## src/rtl/fifo_frame_packer.sv

```systemverilog
// Read-side FIFO drain that packs words into checksummed frames.
// Streams data + trailing checksum through a 2-entry skid buffer.
module fifo_frame_packer #(
    parameter int DATA_W    = 16,
    parameter int FRAME_LEN = 8,
    parameter int TIMEOUT   = 64
) (
    input  logic              fifo_rd_clk,
    input  logic              rst_n,
    output logic              fifo_rd_en,
    input  logic [DATA_W-1:0] fifo_rd_data,
    input  logic              r_fifo_empty,
    output logic              out_valid,
    input  logic              out_ready,
    output logic [DATA_W-1:0] out_data,
    output logic              out_sop,
    output logic              out_eop,
    output logic [15:0]       frame_cnt
);

    localparam logic [1:0] S_IDLE = 2'd0;
    localparam logic [1:0] S_DATA = 2'd1;
    localparam logic [1:0] S_CSUM = 2'd2;

    localparam logic [7:0]  LAST_RD  = 8'(FRAME_LEN);
    localparam logic [15:0] IDLE_MAX = 16'(TIMEOUT - 1);

    logic [1:0]        state;
    logic [7:0]        rd_cnt;
    logic [15:0]       idle_cnt;
    logic [DATA_W-1:0] csum;
    logic              infl;
    logic              first;

    logic [DATA_W-1:0] buf_data [2];
    logic [1:0]        buf_sop;
    logic [1:0]        buf_eop;
    logic              wr_ptr;
    logic              rd_ptr;
    logic [1:0]        occ;

    logic              pop;
    logic              cap;
    logic              csum_push;
    logic              push;
    logic [DATA_W-1:0] push_data;
    logic              push_sop;
    logic              push_eop;
    logic [2:0]        level;
    logic              idle_hit;

    assign out_valid = (occ != 2'd0);
    assign out_data  = out_valid ? buf_data[rd_ptr] : '0;
    assign out_sop   = out_valid && buf_sop[rd_ptr];
    assign out_eop   = out_valid && buf_eop[rd_ptr];

    assign pop   = out_valid && out_ready;
    assign level = {1'b0, occ} + {2'b0, infl};

    // A same-cycle pop frees a slot for the word this read will return.
    assign fifo_rd_en = (state == S_DATA) && !r_fifo_empty &&
                        (rd_cnt < LAST_RD) &&
                        (level < (3'd2 + {2'b0, pop}));

    assign cap       = infl;
    assign csum_push = (state == S_CSUM) && !infl &&
                       ((occ != 2'd2) || pop);
    assign push      = cap || csum_push;
    assign push_data = cap ? fifo_rd_data : csum;
    assign push_sop  = cap && first;
    assign push_eop  = csum_push;

    // A read in the same cycle means the link is not idle.
    assign idle_hit = (idle_cnt == IDLE_MAX) && !fifo_rd_en;

    always_ff @(posedge fifo_rd_clk or negedge rst_n) begin
        if (!rst_n) begin
            state    <= S_IDLE;
            rd_cnt   <= '0;
            idle_cnt <= '0;
            csum     <= '0;
            infl     <= 1'b0;
            first    <= 1'b0;
        end else begin
            infl <= fifo_rd_en;
            if (cap) begin
                csum  <= csum + fifo_rd_data;
                first <= 1'b0;
            end
            unique case (state)
                S_IDLE: begin
                    rd_cnt   <= '0;
                    idle_cnt <= '0;
                    csum     <= '0;
                    first    <= 1'b1;
                    if (!r_fifo_empty) state <= S_DATA;
                end
                S_DATA: begin
                    if (fifo_rd_en) begin
                        rd_cnt   <= rd_cnt + 8'd1;
                        idle_cnt <= '0;
                    end else if (idle_cnt != IDLE_MAX) begin
                        idle_cnt <= idle_cnt + 16'd1;
                    end
                    if (rd_cnt == LAST_RD)
                        state <= S_CSUM;
                    else if (idle_hit)
                        state <= (rd_cnt != 8'd0) ? S_CSUM : S_IDLE;
                end
                S_CSUM: begin
                    if (csum_push) state <= S_IDLE;
                end
                default: state <= S_IDLE;
            endcase
        end
    end

    always_ff @(posedge fifo_rd_clk or negedge rst_n) begin
        if (!rst_n) begin
            buf_data[0] <= '0;
            buf_data[1] <= '0;
            buf_sop     <= '0;
            buf_eop     <= '0;
            wr_ptr      <= 1'b0;
            rd_ptr      <= 1'b0;
            occ         <= '0;
            frame_cnt   <= '0;
        end else begin
            if (push) begin
                buf_data[wr_ptr] <= push_data;
                buf_sop[wr_ptr]  <= push_sop;
                buf_eop[wr_ptr]  <= push_eop;
                wr_ptr           <= ~wr_ptr;
            end
            if (pop) rd_ptr <= ~rd_ptr;
            occ <= occ + {1'b0, push} - {1'b0, pop};
            if (pop && out_eop) frame_cnt <= frame_cnt + 16'd1;
        end
    end

endmodule

```

## config.mk

```make
export PLATFORM = asap7
export DESIGN_NAME = fifo_frame_packer
export DESIGN_NICKNAME = d
export VERILOG_FILES = /design/src/rtl/fifo_frame_packer.sv
export SDC_FILE = /design/constraint.sdc
export NUM_CORES = 1
export LEC_CHECK = 0
export ABC_AREA = 0
export ABC_CLOCK_PERIOD_IN_PS = 650
export BUFFER_PORTS_ARGS = -buffer_cell BUFx2_ASAP7_75t_R
export CAP_MARGIN = 20
export CORE_UTILIZATION = 61
export CORNER = BC
export CTS_CLUSTER_SIZE = 25
export DETAILED_ROUTE_END_ITERATION = 8
export MAX_ROUTING_LAYER = M5
export PLACE_DENSITY_LB_ADDON = 0.15
export SLEW_MARGIN = 20
export SYNTH_ARGS = -nofsm -noshare
export SYNTH_HDL_FRONTEND = slang
export SYNTH_SLANG_ARGS = --single-unit
```

## constraint.sdc

```tcl
# times in ps, capacitances in fF
create_clock -name fifo_rd_clk -period 650 [get_ports fifo_rd_clk]
set_input_delay 65 -clock fifo_rd_clk [delete_from_list [all_inputs] [get_ports fifo_rd_clk]]
set_output_delay 65 -clock fifo_rd_clk [all_outputs]
set_load 2 [all_outputs]
```

## asap7_excerpts/config.mk

```make
# From asap7/config.mk (excerpt)
# A value set with ?= is a default, which the design's own settings replace.
export DONT_USE_CELLS          = *x1p*_ASAP7* *xp*_ASAP7*
export DONT_USE_CELLS          += SDF* ICG*
export IO_PLACER_H             ?= M4
export IO_PLACER_V             ?= M5
export MIN_ROUTING_LAYER       ?= M2
export MIN_CLK_ROUTING_LAYER   ?= M4
export MAX_ROUTING_LAYER       ?= M7
```

## asap7_excerpts/tech.lef

```lef
# From asap7/lef/asap7_tech_1x_201209.lef (excerpt)
LAYER M1
  TYPE ROUTING ;
  DIRECTION VERTICAL ;
  PITCH 0.036 ;
  WIDTH 0.018 ;
END M1
LAYER M2
  TYPE ROUTING ;
  DIRECTION HORIZONTAL ;
  WIDTH 0.018 ;
  PITCH 0.045 0.036 ;
END M2
LAYER M3
  TYPE ROUTING ;
  DIRECTION VERTICAL ;
  PITCH 0.036 ;
  WIDTH 0.018 ;
END M3
LAYER M4
  TYPE ROUTING ;
  DIRECTION HORIZONTAL ;
  PITCH 0.048 ;
  WIDTH 0.024 ;
END M4
LAYER M5
  TYPE ROUTING ;
  DIRECTION VERTICAL ;
  PITCH 0.048 ;
  WIDTH 0.024 ;
END M5
LAYER M6
  TYPE ROUTING ;
  DIRECTION HORIZONTAL ;
  PITCH 0.064 ;
  WIDTH 0.032 ;
END M6
LAYER M7
  TYPE ROUTING ;
  DIRECTION VERTICAL ;
  PITCH 0.064 ;
  WIDTH 0.032 ;
  TYPE ROUTING ;
  DIRECTION VERTICAL ;
END M7
# From asap7/lef/asap7sc7p5t_28_R_1x_220121a.lef (excerpt)
SITE asap7sc7p5t
  CLASS CORE ;
  SIZE 0.054 BY 0.270 ;
END asap7sc7p5t
```

## asap7_excerpts/setRC.tcl

```tcl
# From asap7/setRC.tcl (excerpt)
# Resistance in kohm and capacitance in fF, per um of wire. Final timing uses extracted values instead.
set_layer_rc -layer M2 -resistance 4.62311E-02 -capacitance 1.84542E-01
set_layer_rc -layer M3 -resistance 3.63251E-02 -capacitance 1.53955E-01
set_layer_rc -layer M4 -resistance 2.03083E-02 -capacitance 1.89434E-01
set_layer_rc -layer M5 -resistance 1.93005E-02 -capacitance 1.71593E-01
set_layer_rc -layer M6 -resistance 1.18619E-02 -capacitance 1.76146E-01
set_layer_rc -layer M7 -resistance 1.25311E-02 -capacitance 1.47030E-01
set_wire_rc -signal -resistance 3.23151E-02 -capacitance 1.73323E-01
set_wire_rc -clock -resistance 5.13971E-02 -capacitance 1.44549E-01
```

## asap7_excerpts/cells.lib

```liberty
/* Excerpt of the cell library that the flow read, with its values unchanged. It holds, for a
   selection of cell families, the type with the most total area after synthesis of run 1. It also
   covers part of the worst setup path after layout of run 1. Delay tables are given for some arcs
   of that path, cut to the rows and columns near its slews and loads. Where several tables fit an
   arc's edges, the slowest sets its delay; tables that set no delay on this path are left out.
   Units and nominal conditions, the same in each file, are given once. Other cells, attributes and
   tables are omitted. */
/* asap7/lib/NLDM/asap7sc7p5t_AO_RVT_FF_nldm_211120.lib.gz */
library (asap7sc7p5t_AO_RVT_FF_nldm_211120) {
  delay_model : table_lookup;
  capacitive_load_unit (1,ff);
  leakage_power_unit : "1pW";
  time_unit : "1ps";
  voltage_unit : "1V";
  input_threshold_pct_fall : 50;
  input_threshold_pct_rise : 50;
  nom_temperature : 0;
  nom_voltage : 0.77;
  output_threshold_pct_fall : 50;
  output_threshold_pct_rise : 50;
  slew_lower_threshold_pct_fall : 10;
  slew_lower_threshold_pct_rise : 10;
  slew_upper_threshold_pct_fall : 90;
  slew_upper_threshold_pct_rise : 90;
  operating_conditions (PVT_0P77V_0C) {
    process : 1;
    temperature : 0;
    voltage : 0.77;
  }
  lu_table_template (delay_template_7x7_x1) {
    variable_1 : input_net_transition;
    variable_2 : total_output_net_capacitance;
  }
  cell (AO21x1_ASAP7_75t_R) {
    area : 0.08748;
    pin (Y) {
      direction : output;
      function : "(A1 * A2) + (B)";
      max_capacitance : 46.08;
      timing () {
        related_pin : "B";
        timing_sense : positive_unate;
        timing_type : combinational;
        when : "(!A1 * A2)";
        cell_fall (delay_template_7x7_x1) {
          index_1 ("10, 20");
          index_2 ("2.88, 5.76, 11.52");
          values ( \
            "22.0666, 28.9953, 42.4014", \
            "24.1997, 31.1317, 44.5267" \
          );
        }
      }
    }
    pin (A1) {
      direction : input;
      capacitance : 0.620008;
      rise_capacitance : 0.620008;
      fall_capacitance : 0.611597;
    }
    pin (A2) {
      direction : input;
      capacitance : 0.634173;
      rise_capacitance : 0.634173;
      fall_capacitance : 0.634001;
    }
    pin (B) {
      direction : input;
      capacitance : 0.634463;
      rise_capacitance : 0.626818;
      fall_capacitance : 0.634463;
    }
  }
}
/* asap7/lib/NLDM/asap7sc7p5t_OA_RVT_FF_nldm_211120.lib.gz */
library (asap7sc7p5t_OA_RVT_FF_nldm_211120) {
  cell (OA211x2_ASAP7_75t_R) {
    area : 0.11664;
    leakage_power () {
      value : 109.87;
    }
    pin (Y) {
      direction : output;
      function : "(A1 * B * C) + (A2 * B * C)";
      max_capacitance : 92.16;
    }
    pin (A1) {
      direction : input;
      capacitance : 0.541166;
      rise_capacitance : 0.536639;
      fall_capacitance : 0.541166;
    }
    pin (A2) {
      direction : input;
      capacitance : 0.570419;
      rise_capacitance : 0.570067;
      fall_capacitance : 0.570419;
    }
    pin (B) {
      direction : input;
      capacitance : 0.437017;
      rise_capacitance : 0.437017;
      fall_capacitance : 0.430291;
    }
    pin (C) {
      direction : input;
      capacitance : 0.447261;
      rise_capacitance : 0.447261;
      fall_capacitance : 0.439142;
    }
  }
}
/* asap7/lib/NLDM/asap7sc7p5t_SIMPLE_RVT_FF_nldm_211120.lib.gz */
library (asap7sc7p5t_SIMPLE_RVT_FF_nldm_250407) {
  lu_table_template (delay_template_7x7) {
    variable_1 : input_net_transition;
    variable_2 : total_output_net_capacitance;
  }
  cell (AND2x2_ASAP7_75t_R) {
    area : 0.08748;
    cell_leakage_power : 91.3895;
    leakage_power () {
      value : 91.3895;
    }
    pin (Y) {
      direction : output;
      function : "(A * B)";
      max_capacitance : 92.16;
    }
    pin (A) {
      direction : input;
      capacitance : 0.565527;
      rise_capacitance : 0.565527;
      fall_capacitance : 0.554236;
    }
    pin (B) {
      direction : input;
      capacitance : 0.577011;
      rise_capacitance : 0.576139;
      fall_capacitance : 0.577011;
    }
  }
  cell (NAND2x1_ASAP7_75t_R) {
    area : 0.08748;
    cell_leakage_power : 73.0228;
    leakage_power () {
      value : 73.0228;
    }
    pin (Y) {
      direction : output;
      function : "(!A) + (!B)";
      max_capacitance : 46.08;
    }
    pin (A) {
      direction : input;
      capacitance : 1.07898;
      rise_capacitance : 1.07898;
      fall_capacitance : 1.04531;
    }
    pin (B) {
      direction : input;
      capacitance : 1.08055;
      rise_capacitance : 1.07894;
      fall_capacitance : 1.08055;
    }
  }
  cell (OR4x1_ASAP7_75t_R) {
    area : 0.10206;
    pin (Y) {
      direction : output;
      function : "(A) + (B) + (C) + (D)";
      max_capacitance : 46.08;
      timing () {
        related_pin : "D";
        timing_sense : positive_unate;
        timing_type : combinational;
        cell_fall (delay_template_7x7) {
          index_1 ("10, 20, 40");
          index_2 ("1.44, 2.88, 5.76");
          values ( \
            "29.148, 33.85, 41.7729", \
            "30.6621, 35.3639, 43.2724", \
            "33.0999, 37.8695, 45.8455" \
          );
        }
      }
    }
    pin (A) {
      direction : input;
      capacitance : 0.65693;
      rise_capacitance : 0.65693;
      fall_capacitance : 0.65538;
    }
    pin (B) {
      direction : input;
      capacitance : 0.613645;
      rise_capacitance : 0.602144;
      fall_capacitance : 0.613645;
    }
    pin (C) {
      direction : input;
      capacitance : 0.612334;
      rise_capacitance : 0.599666;
      fall_capacitance : 0.612334;
    }
    pin (D) {
      direction : input;
      capacitance : 0.630443;
      rise_capacitance : 0.61667;
      fall_capacitance : 0.630443;
    }
  }
  cell (XNOR2x1_ASAP7_75t_R) {
    area : 0.17496;
    pin (Y) {
      direction : output;
      function : "(A * B) + (!A * !B)";
      max_capacitance : 46.08;
      timing () {
        related_pin : "B";
        timing_sense : non_unate;
        timing_type : combinational;
        cell_rise (delay_template_7x7) {
          index_1 ("10, 20");
          index_2 ("0.72, 1.44");
          values ( \
            "8.69749, 10.626", \
            "10.4827, 12.7339" \
          );
        }
      }
    }
    pin (A) {
      direction : input;
      capacitance : 1.68122;
      rise_capacitance : 1.63658;
      fall_capacitance : 1.68122;
    }
    pin (B) {
      direction : input;
      capacitance : 1.69924;
      rise_capacitance : 1.68495;
      fall_capacitance : 1.69924;
    }
  }
  cell (XNOR2x2_ASAP7_75t_R) {
    area : 0.16038;
    cell_leakage_power : 154.365;
    leakage_power () {
      value : 154.365;
    }
    pin (Y) {
      direction : output;
      function : "(A * B) + (!A * !B)";
      max_capacitance : 92.16;
    }
    pin (A) {
      direction : input;
      capacitance : 1.08224;
      rise_capacitance : 1.07583;
      fall_capacitance : 1.08224;
    }
    pin (B) {
      direction : input;
      capacitance : 1.01434;
      rise_capacitance : 1.01434;
      fall_capacitance : 0.918217;
    }
  }
}
/* asap7/lib/NLDM/asap7sc7p5t_SEQ_RVT_FF_nldm_220123.lib */
library (asap7sc7p5t_SEQ_RVT_FF_nldm_220123) {
  lu_table_template (delay_template_7x7) {
    variable_1 : input_net_transition;
    variable_2 : total_output_net_capacitance;
  }
  cell (DFFASRHQNx1_ASAP7_75t_R) {
    area : 0.37908;
    leakage_power () {
      value : 190.671;
    }
    pin (QN) {
      direction : output;
      function : "IQN";
      max_capacitance : 46.08;
      timing () {
        related_pin : "CLK";
        timing_sense : non_unate;
        timing_type : rising_edge;
        cell_fall (delay_template_7x7) {
          index_1 ("10, 20, 40, 80");
          index_2 ("23.04, 46.08");
          values ( \
            "101.169, 154.744", \
            "103.966, 157.508", \
            "108.155, 161.747", \
            "113.695, 167.257" \
          );
        }
      }
    }
    pin (CLK) {
      direction : input;
      capacitance : 0.503152;
      rise_capacitance : 0.503152;
      fall_capacitance : 0.502958;
    }
    pin (D) {
      direction : input;
      capacitance : 0.623429;
      rise_capacitance : 0.623429;
      fall_capacitance : 0.620511;
    }
    pin (RESETN) {
      direction : input;
      capacitance : 0.802909;
      rise_capacitance : 0.802909;
      fall_capacitance : 0.800303;
    }
    pin (SETN) {
      direction : input;
      capacitance : 1.16446;
      rise_capacitance : 1.16211;
      fall_capacitance : 1.16446;
    }
    ff (IQN,IQNN) {
      clear : "!SETN";
      clocked_on : "CLK";
      next_state : "!D";
      preset : "!RESETN";
    }
  }
}
```

# Word-level counts from Yosys, hierarchy flattened
# Index checks and enable logic that the tools add are counted.
[op_classes]
add_sub_neg = 8
magnitude_cmp = 8
eq_ne = 11
n_mux = 31
bitwise_logic = 4
reduce_logical = 26
[op_table]
columns = ["op", "count"]
rows = [
  ["$mux 16", 10],
  ["$add 16x1->16 const B", 2],
  ["$bwmux 32", 1],
  ["$pmux 16 s2", 1],
  ["$add 16x16->16", 1],
  ["$demux 16 s1", 1],
  ["$eq 16x6->1 const B", 1],
  ["$ne 16x6->1 const B", 1],
  ["$pmux 8 s2", 1],
  ["$logic_and 1x1->1", 13],
  ["$mux 2", 5],
  ["$add 8x1->8 const B", 1],
  ["$eq 8x4->1 const B", 1],
  ["$lt 8x4->1 const B", 1],
  ["$mux 8", 1],
  ["$ne 2x2->1 const B", 4],
  ["$reduce_bool 8->1", 1],
  ["$mux 1", 7],
  ["$ne 3x2->1 const B", 2],
  ["$pmux 2 s3", 1],
  ["$reduce_bool 2->1", 3],
  ["$bwmux 2", 2],
  ["$ge 2x2->1 const B", 2],
  ["$lt 1x2->1 const B", 2],
  ["17 further kinds", 23],
]
[word_totals]
register_bits = 100
wordCells = 102

# Longest topological paths before layout
# Gate-level depths: netlist of run 1.
[logic_depth]
word_depth = 10
ltp_mapped = 9
ltp_nobuf = 9

# Least setup slack after synthesis of run 1
# No wires, ideal clock.
[synth_timing]
path_type = "input to register"
from = "input port out_ready"
to = "register frame_cnt[13]"
arrival_time_ps = 259.4
required_time_ps = 634.7
setup_slack_ps = 375.2
path_stages = 7
cell_sequence = "BUFx2 NAND2x1 OR5x1 OR4x1 OR4x1 OR5x1 XNOR2x1"
[synth_via]
elab_chain_len = 2
[synth_rtl]
columns = ["item", "line_no", "text"]
rows = [
  ["start, declared", "14", "input logic out_ready,"],
  ["$logic_and 1x1->1", "57", "assign pop = out_valid && out_ready;"],
  ["$logic_and 1x1->1", "137", "if (pop && out_eop) frame_cnt <= frame_cnt + 16'd1;"],
  ["end signal, assigned", "137", ""],
  ["end, declared", "18", "output logic [15:0] frame_cnt"],
]
# No other way between the ends.
# A chain may end at the register's enable or synchronous reset.

# Final worst setup path of run 1
[layout_timing]
from = "register rd_ptr"
to = "register frame_cnt[13]"
[layout_via]
elab_chain_len = 4
[layout_rtl]
columns = ["item", "line_no", "text"]
rows = [
  ["start, declared", "39", "logic rd_ptr;"],
  ["start signal, assigned", "135", "if (pop) rd_ptr <= ~rd_ptr;"],
  ["$mux 1 (not written as such) (2 in series)", "55", "assign out_eop = out_valid && buf_eop[rd_ptr];"],
  ["$logic_and 1x1->1", "55", ""],
  ["$logic_and 1x1->1", "137", ""],
]
# No other way between the ends. The select of a mux whose other input is x is not followed.

# Cells and area after synthesis of run 1, for the excerpt's cell types
[synth_cells_by_type]
columns = ["cell", "count", "total_area_um2"]
rows = [
  ["DFFASRHQNx1", 100, 37.908],
  ["XNOR2x2", 38, 6.094],
  ["NAND2x1", 65, 5.686],
  ["AND2x2", 49, 4.287],
  ["OA211x2", 34, 3.966],
  ["AO21x1", 36, 3.149],
  ["OR4x1", 16, 1.633],
  ["XNOR2x1", 1, 0.175],
  ["other types (31)", 341, 31.930],
  ["all cells", 680, 94.828],
]

# Worst setup path after layout of run 1, arc by arc
# Extracted parasitics: loads include the wires, and delays are computed at the effective capacitance, not at the whole load.
[layout_launch]
path_type = "register to register"
launch_clk_at_ps = 48.3
[layout_arcs]
columns = ["cell", "arc", "edge_in_out", "wire_delay_in_ps", "input_slew_ps", "fanout", "load_fF", "arc_delay_ps", "out_arrival_ps"]
rows = [
  ["DFFASRHQNx1", "CLK->QN", "rise->fall", 0.0, 22.3, 36, 32.68, 121.4, 169.7],
  ["AND2x2", "A->Y", "fall->fall", 4.1, 183.0, 1, 0.68, 44.1, 217.8],
  ["AO21x1", "B->Y", "fall->fall", 0.0, 10.5, 4, 4.05, 24.8, 242.7],
  ["OR5x1", "E->Y", "fall->fall", 0.3, 24.7, 5, 4.39, 46.9, 289.8],
  ["OR4x1", "D->Y", "fall->fall", 0.5, 31.7, 3, 2.32, 34.9, 325.2],
  ["OR4x1", "D->Y", "fall->fall", 0.2, 19.0, 3, 2.89, 35.1, 360.5],
  ["OR5x1", "E->Y", "fall->fall", 0.1, 21.5, 1, 1.73, 38.1, 398.8],
  ["XNOR2x1", "B->Y", "fall->rise", 0.1, 17.4, 1, 0.76, 10.1, 409.0],
]
[layout_capture]
arrival_time_ps = 409.1
required_time_ps = 689.6
setup_slack_ps = 280.5

==> metrics.yaml, run 1 <==
status: "finished clean"
yosys.area.top_type_share_pct: 40.0
setup_viol: 0
vias: 6489
p_seq_share_pct: 32.6
finalSetupTns_ps: 0
final.min_clock_period_ps: 369
avgSynthCellArea_um2: 0.139
drv_slew: 0
clk_pin_slew_worst_paths_ps: 23
cts-root-buf: "BUFx4"
ctsHoldBuffers: 0
end_kind: "flip-flop"
crit_fanout: 36
final_antenna_net_count: 0
cp.required_ps: 690
die_w_um: 14.5
clk_latency_ps: 51
finClkSkew_ps: 4.49
r2r_slack_ps: 281
numCtsBuffers: 9
synth.distinct_cells: 39
dieArea_um2: 209
async_flop_share_pct: 100
hold_class: "input pin to flip-flop"
wl_per_cell_um: 1.85
yosys.area_share.simple_pct: 22.7
ir_drop_mv: 3.34
ys.flop_type: "DFFASRHQNx1"
dp_hpwl_mm: 1.26
synth_seq_cells: 100
switching_power_uw: 530
mostFrequentLayoutCells: "DFFASRHQNx1 (100), TIEHIx1 (100), INVx1 (78), NAND2x1 (65), BUFx2 (57)"
p_clk_share_pct: 11.1
clockBufferDepth: 2
core_area_um2: 151
start_util_pct: 62.8
synth.largest_area_cell: "DFFASRHQNx1"
gr-total-overflow: 0
rsz0062_at_grt: "false"
syn2layout_area_growth_pct: 11.5
syn_area_um2: 94.8
worst_setup_path_start_kind: "flip-flop"
max-slew-margin-rel_pct: 31.5
gp_routability_congestion: 0.610
wirelength_mm: 1.69
post-route-drc-count: 0
synth_fa_ha_area_share_pct: 0.907
die_h_um: 14.5
ys_warn_count: 1
min_period_over_period_pct: 56.8
p_comb_share_pct: 56.3
maxCapViolCount: 0
drt_pass1_iterations: 4
grt_pass1_wl_mm: 2.82
synth-xor-area-share_pct: 7.80
synthTopCellsByArea: "DFFASRHQNx1 (40%), XNOR2x2 (6.4%), NAND2x1 (6.0%)"
worst_slew_pin_slew_ps: 219
grt_max_degree: 56
synth-compound-area-share_pct: 22.6
drive_above_1_share_pct: 32.6
path_class: "flip-flop to flip-flop"
ios: 56
dr.first_iter.drc_count: 223
n_antenna_cell: 0
nets: 838
cts_resized: 0
switching_share_pct: 41.6
clock.fmax_mhz: 2710
h-tree-depth: 3
place.port_buffers: 55
crit_arrival_ps: 409
clkSinkCount: 100
synth_comb_area_leader: "simple AND/OR/NAND/NOR gates"
postCtsSetupBuffers: 0
via_per_inst: 7.12
p_leak_uw: 0.0551
p_int_uw: 744
grt_pass1_vias: 6053
p_per_area_nw_per_um2: 12000
n_fill_cell: 801
synthesis.instances: 680
ys_seq_area_share_pct: 40.0
finalPower_uw: 1270
hold_viol: 0
grt_util_all_layers_pct: 13.2
cts_tree: "built"
core.rowCount: 45
[synth_stat cells (all sizes together), types with 5 or more instances]
cell type and count:
NAND2 66, AO22 5, XNOR2 39, NOR2 17
AND3 24, INV 78, AND2 49, BUF 30
OR4 16, OR2 16, DFFASRHQN 100, OA211 34
OA21 36, AOI211 6, AND4 8, XOR2 7
AOI21 25, MAJ 5, AO21 36, OR3 34
AO32 6, OAI21 16
[through the flow]
step	setup WS (ps)	cell area, um2	util (%)	std cells	hold slack, ps
after floorplan	375	99.2	-	779	37.9
after global placement	285	104	68.7	896	39.1
after detailed placement	280	104	68.7	896	39.6
after CTS	280	106	70.1	912	36.2
after global routing	273	106	70.1	912	35.7
final	281	106	70.1	912	35.9
[final cells by class]
| cell class | count | area, um2 | share of cell area, % |
|---|---|---|---|
| Clock buffer | 13 | 1.53 | 1.45 |
| Clock inverter | 3 | 0.510 | 0.483 |
| Inverter | 78 | 3.41 | 3.23 |
| Multi-Input combinational cell | 471 | 51.2 | 48.4 |
| Sequential cell | 100 | 37.9 | 35.9 |
| Tap cell | 90 | 2.62 | 2.48 |
| Tie cell | 100 | 4.37 | 4.14 |
| Timing Repair Buffer | 57 | 4.18 | 3.96 |
[routing by layer]
metal | wire [um] | global-route usage, %
M4 | 160 | 2.26
M5 | 39 | 2.28
M2 | 645 | 24.3
M7 | 0 | -
M3 | 845 | 20.6
M6 | 0 | -
[cells by family (layout without fill, tap and decap cells)]
logic type               after synthesis  count (layout)
buffers and inverters                108             151
AO/OA/AOI/OAI                        182             182
other                                  1             100
flip-flops                           100             100
XOR/XNOR                              46              46
AND/OR/NAND/NOR                      237             237
adder cells (fa/ha/maj)                6               6
[power groups by stage]
stage	Sequential, uW	Clock [uW]	Combinational [uW]
2_1_floorplan	380	0	654
3_3_place_gp	419	0	705
3_5_place_dp	422	0	715
4_1_cts	416	143	717
5_1_grt	423	150	749
6_report	416	141	717
[worst paths after layout]
kind,from,end,depth (start not counted)
worst max-delay path,rd_ptr,frame_cnt[13],7
worst min register to register,buf_data[15],buf_data[15],1
max in group asynchronous,rst_n,wr_ptr,2
min in group asynchronous,rst_n,buf_data[16],1
worst max register to register,rd_ptr,frame_cnt[13],7
worst min-delay path,r_fifo_empty,cap,3
[state kept, by name, summed over array words and instances, names as in the netlist, 2 cells and up]
| signal | count |
|---|---|
| buf_data | 32 |
| csum | 16 |
| frame_cnt | 16 |
| idle_cnt | 16 |
| rd_cnt | 8 |
| buf_eop | 2 |
| buf_sop | 2 |
| occ | 2 |
| state | 2 |
[critical path, cell delays in order, from the launching register on]
cell and delay (ps):
DFFASRHQNx1 121, AND2x2 44, AO21x1 25, OR5x1 47, OR4x1 35, OR4x1 35, OR5x1 38, XNOR2x1 10
No activity file was read; power rests on OpenSTA's default activity.
==> run 2, diff against run 1 <==
--- a/config.mk
+++ b/config.mk
@@ -6,7 +6,7 @@
 export NUM_CORES = 1
 export LEC_CHECK = 0
 export ABC_AREA = 0
-export ABC_CLOCK_PERIOD_IN_PS = 650
+export ABC_CLOCK_PERIOD_IN_PS = 350
 export BUFFER_PORTS_ARGS = -buffer_cell BUFx2_ASAP7_75t_R
 export CAP_MARGIN = 20
 export CORE_UTILIZATION = 61
==> constraint.sdc (replaced) <==
# times in ps, capacitances in fF
create_clock -name fifo_rd_clk -period 350 [get_ports fifo_rd_clk]
set_input_delay 35 -clock fifo_rd_clk [delete_from_list [all_inputs] [get_ports fifo_rd_clk]]
set_output_delay 35 -clock fifo_rd_clk [all_outputs]
set_load 2 [all_outputs]
==> run 2 against run 1 <==
Sequential share of layout area down 0.13 points. Power up 84%. Cell count up 0.66%. Hold slack worse by 29 ps. Non-clock buffer count up 6. Flip-flop and latch count unchanged. Sequential power up 80%. Core utilization up 0.25 points. Critical path depth unchanged. Setup slack worse by 250 ps. Design area up 0.36%. Critical path type unchanged. Largest cell class unchanged.
==> metrics.yaml, run 2 (synthesis results as in run 1) <==
status: "finished clean"
start_util_pct: 62.8  # unchanged
largest_register: "buf_data"
nets: 844  # +0.72%
die_h_um: 14.5  # unchanged
instances_no_fill: 918  # +0.66%
core.rowCount: 45  # unchanged
ctsHoldBuffers: 2  # +2
clkSinkCount: 100  # unchanged
via_per_inst: 7.15  # +0.49%
hp-start: "r_fifo_empty"
ir_drop_mv: 5.44  # +63%
hold_class: "input pin to flip-flop"
maxCapViolCount: 0  # unchanged
dr.first_iter.drc_count: 177  # -21%
core_area_um2: 151  # unchanged
vias: 6564  # +1.2%
syn2layout_area_growth_pct: 11.9
finClkSkew_ps: 4.40  # -0.0891 ps
finalPower_uw: 2350  # +84%
m2Wirelength_um: 664  # +2.9%
cp.required_ps: 388  # -302 ps
clk_latency_ps: 51  # about the same
cp_slowest_cell: "DFFASRHQNx1"
final.min_clock_period_ps: 317  # -52.7 ps
grt_max_degree: 48  # -14%
place_ws_ps: 37.5  # -242 ps
crit_fanout: 19  # -47%
h-tree-depth: 3  # unchanged
ios: 56  # unchanged
cp_cell_sequence: "NAND2x2, NAND2x1, OR5x1, OR4x1, OR4x1, OR5x1, XNOR2x1"
dp_hpwl_mm: 1.26  # -0.30%
p_per_area_nw_per_um2: 22100  # +84%
m4_length_um: 168  # +5.0%
gp_routability_congestion: 0.627  # +2.9%
worst_slew_pin_slew_ps: 135  # -84.4 ps
routed.top_layer: "M5"
setup_viol: 0  # unchanged
clock.fmax_mhz: 3160  # +17%
die_w_um: 14.5  # unchanged
post-route-drc-count: 0  # unchanged
m3_length_um: 816  # -3.4%
hold_viol: 0  # unchanged
wl_per_cell_um: 1.84  # -0.95%
wirelength_mm: 1.69  # -0.30%
cp_slowest_stage_delay_ps: 70  # -51 ps
cp-startpoint: "occ[1]"
path_class: "flip-flop to flip-flop"
mostFrequentLayoutCells: "DFFASRHQNx1 (100), TIEHIx1 (100), INVx1 (78), NAND2x1 (65), BUFx2 (57)"
grt_pass1_vias: 5940  # -1.9%
p_leak_uw: 0.0553  # +0.45%
rsz0062_at_grt: "false"
largest_register_ffs: 32  # unchanged
n_antenna_cell: 0  # unchanged
crit_arrival_ps: 355  # -54 ps
critPathTopFamily: "simple AND/OR/NAND/NOR gates"
final_antenna_net_count: 0  # unchanged
path_buf_inv: 0  # unchanged
placed_cells: 900  # +0.45%
rr_startpoint: "occ[1]"
cts-root-buf: "BUFx4"
drive_above_1_share_pct: 33.1  # +0.49 points
worst_setup_path_start_kind: "flip-flop"
clk_pin_slew_worst_paths_ps: 23  # about the same
gr-total-overflow: 0  # unchanged
finalSetupTns_ps: 0  # unchanged
dieArea_um2: 209  # unchanged
fin_ws_ps: 33.2  # -247 ps
place.port_buffers: 55  # unchanged
max-slew-margin-rel_pct: 57.9  # +26 points
min_period_over_period_pct: 90.5  # +34 points
drt_pass1_iterations: 4  # unchanged
grt_util_all_layers_pct: 13.1  # -0.11 points
cts_tree: "built"
n_fill_cell: 793  # -1.0%
clockBufferDepth: 2  # unchanged
postCtsSetupBuffers: 0  # unchanged
numCtsBuffers: 9  # unchanged
end_kind: "flip-flop"
drv_slew: 0  # unchanged
grt_pass1_wl_mm: 2.78  # -1.5%
cts_resized: 0  # unchanged
-- run 2: changes by cell type in the layout (fill, tap and decap cells not counted), sizes merged --
cell  previous run  this run
INV             80        83
BUF             70        73
-- run 2: stage by stage --
step	hold WS (ps)	util (%)	instance area [um2]
floorplan	18.1	-	99.2
global placement	39.1	69.0	104
detailed placement	39.5	69.0	104
CTS	5.90	70.3	106
global route	4.98	70.3	106
finish	7.09	70.3	106
-- run 2: worst paths after layout --
path,end,slack [ps],cells after the start
worst max-delay path,frame_cnt[13],33,7
worst min-delay path,cap,7,3
worst max register to register,frame_cnt[13],33,7
worst min register to register,buf_data[8],40,1
max in group asynchronous,idle_cnt[12],301,3
min in group asynchronous,buf_data[2],7,3
-- run 2: layout make-up --
type | instances | area [um2] | share of cell area, %
Sequential cell | 100 | 37.9 | 35.7
Timing Repair Buffer | 63 | 4.74 | 4.47
Clock buffer | 10 | 1.09 | 1.03
Tap cell | 90 | 2.62 | 2.47
Inverter | 78 | 3.41 | 3.22
Clock inverter | 6 | 0.773 | 0.728
Tie cell | 100 | 4.37 | 4.12
Multi-Input combinational cell | 471 | 51.2 | 48.2
-- run 2: worst reg2reg max path, stage delays in order (launching register included) --
cell and delay [ps]:
DFFASRHQNx1 70, NAND2x2 41, NAND2x1 25, OR5x1 48, OR4x1 36, OR4x1 35, OR5x1 38, XNOR2x1 10
-- run 2: layer usage --
layer  vias to the layer above  GRT usage, %
M7                           -             -
M1                        2505             -
M5                           0          2.44
M2                        3634          25.3
M4                          45          2.24
M3                         380          19.3
M6                           0             -
-- run 2: where the power goes --
group,internal (uW),total (uW),switching [uW]
Sequential,589,748,159
Combinational,675,1350,679
Clock,87.5,245,157
Total,1350,2350,996
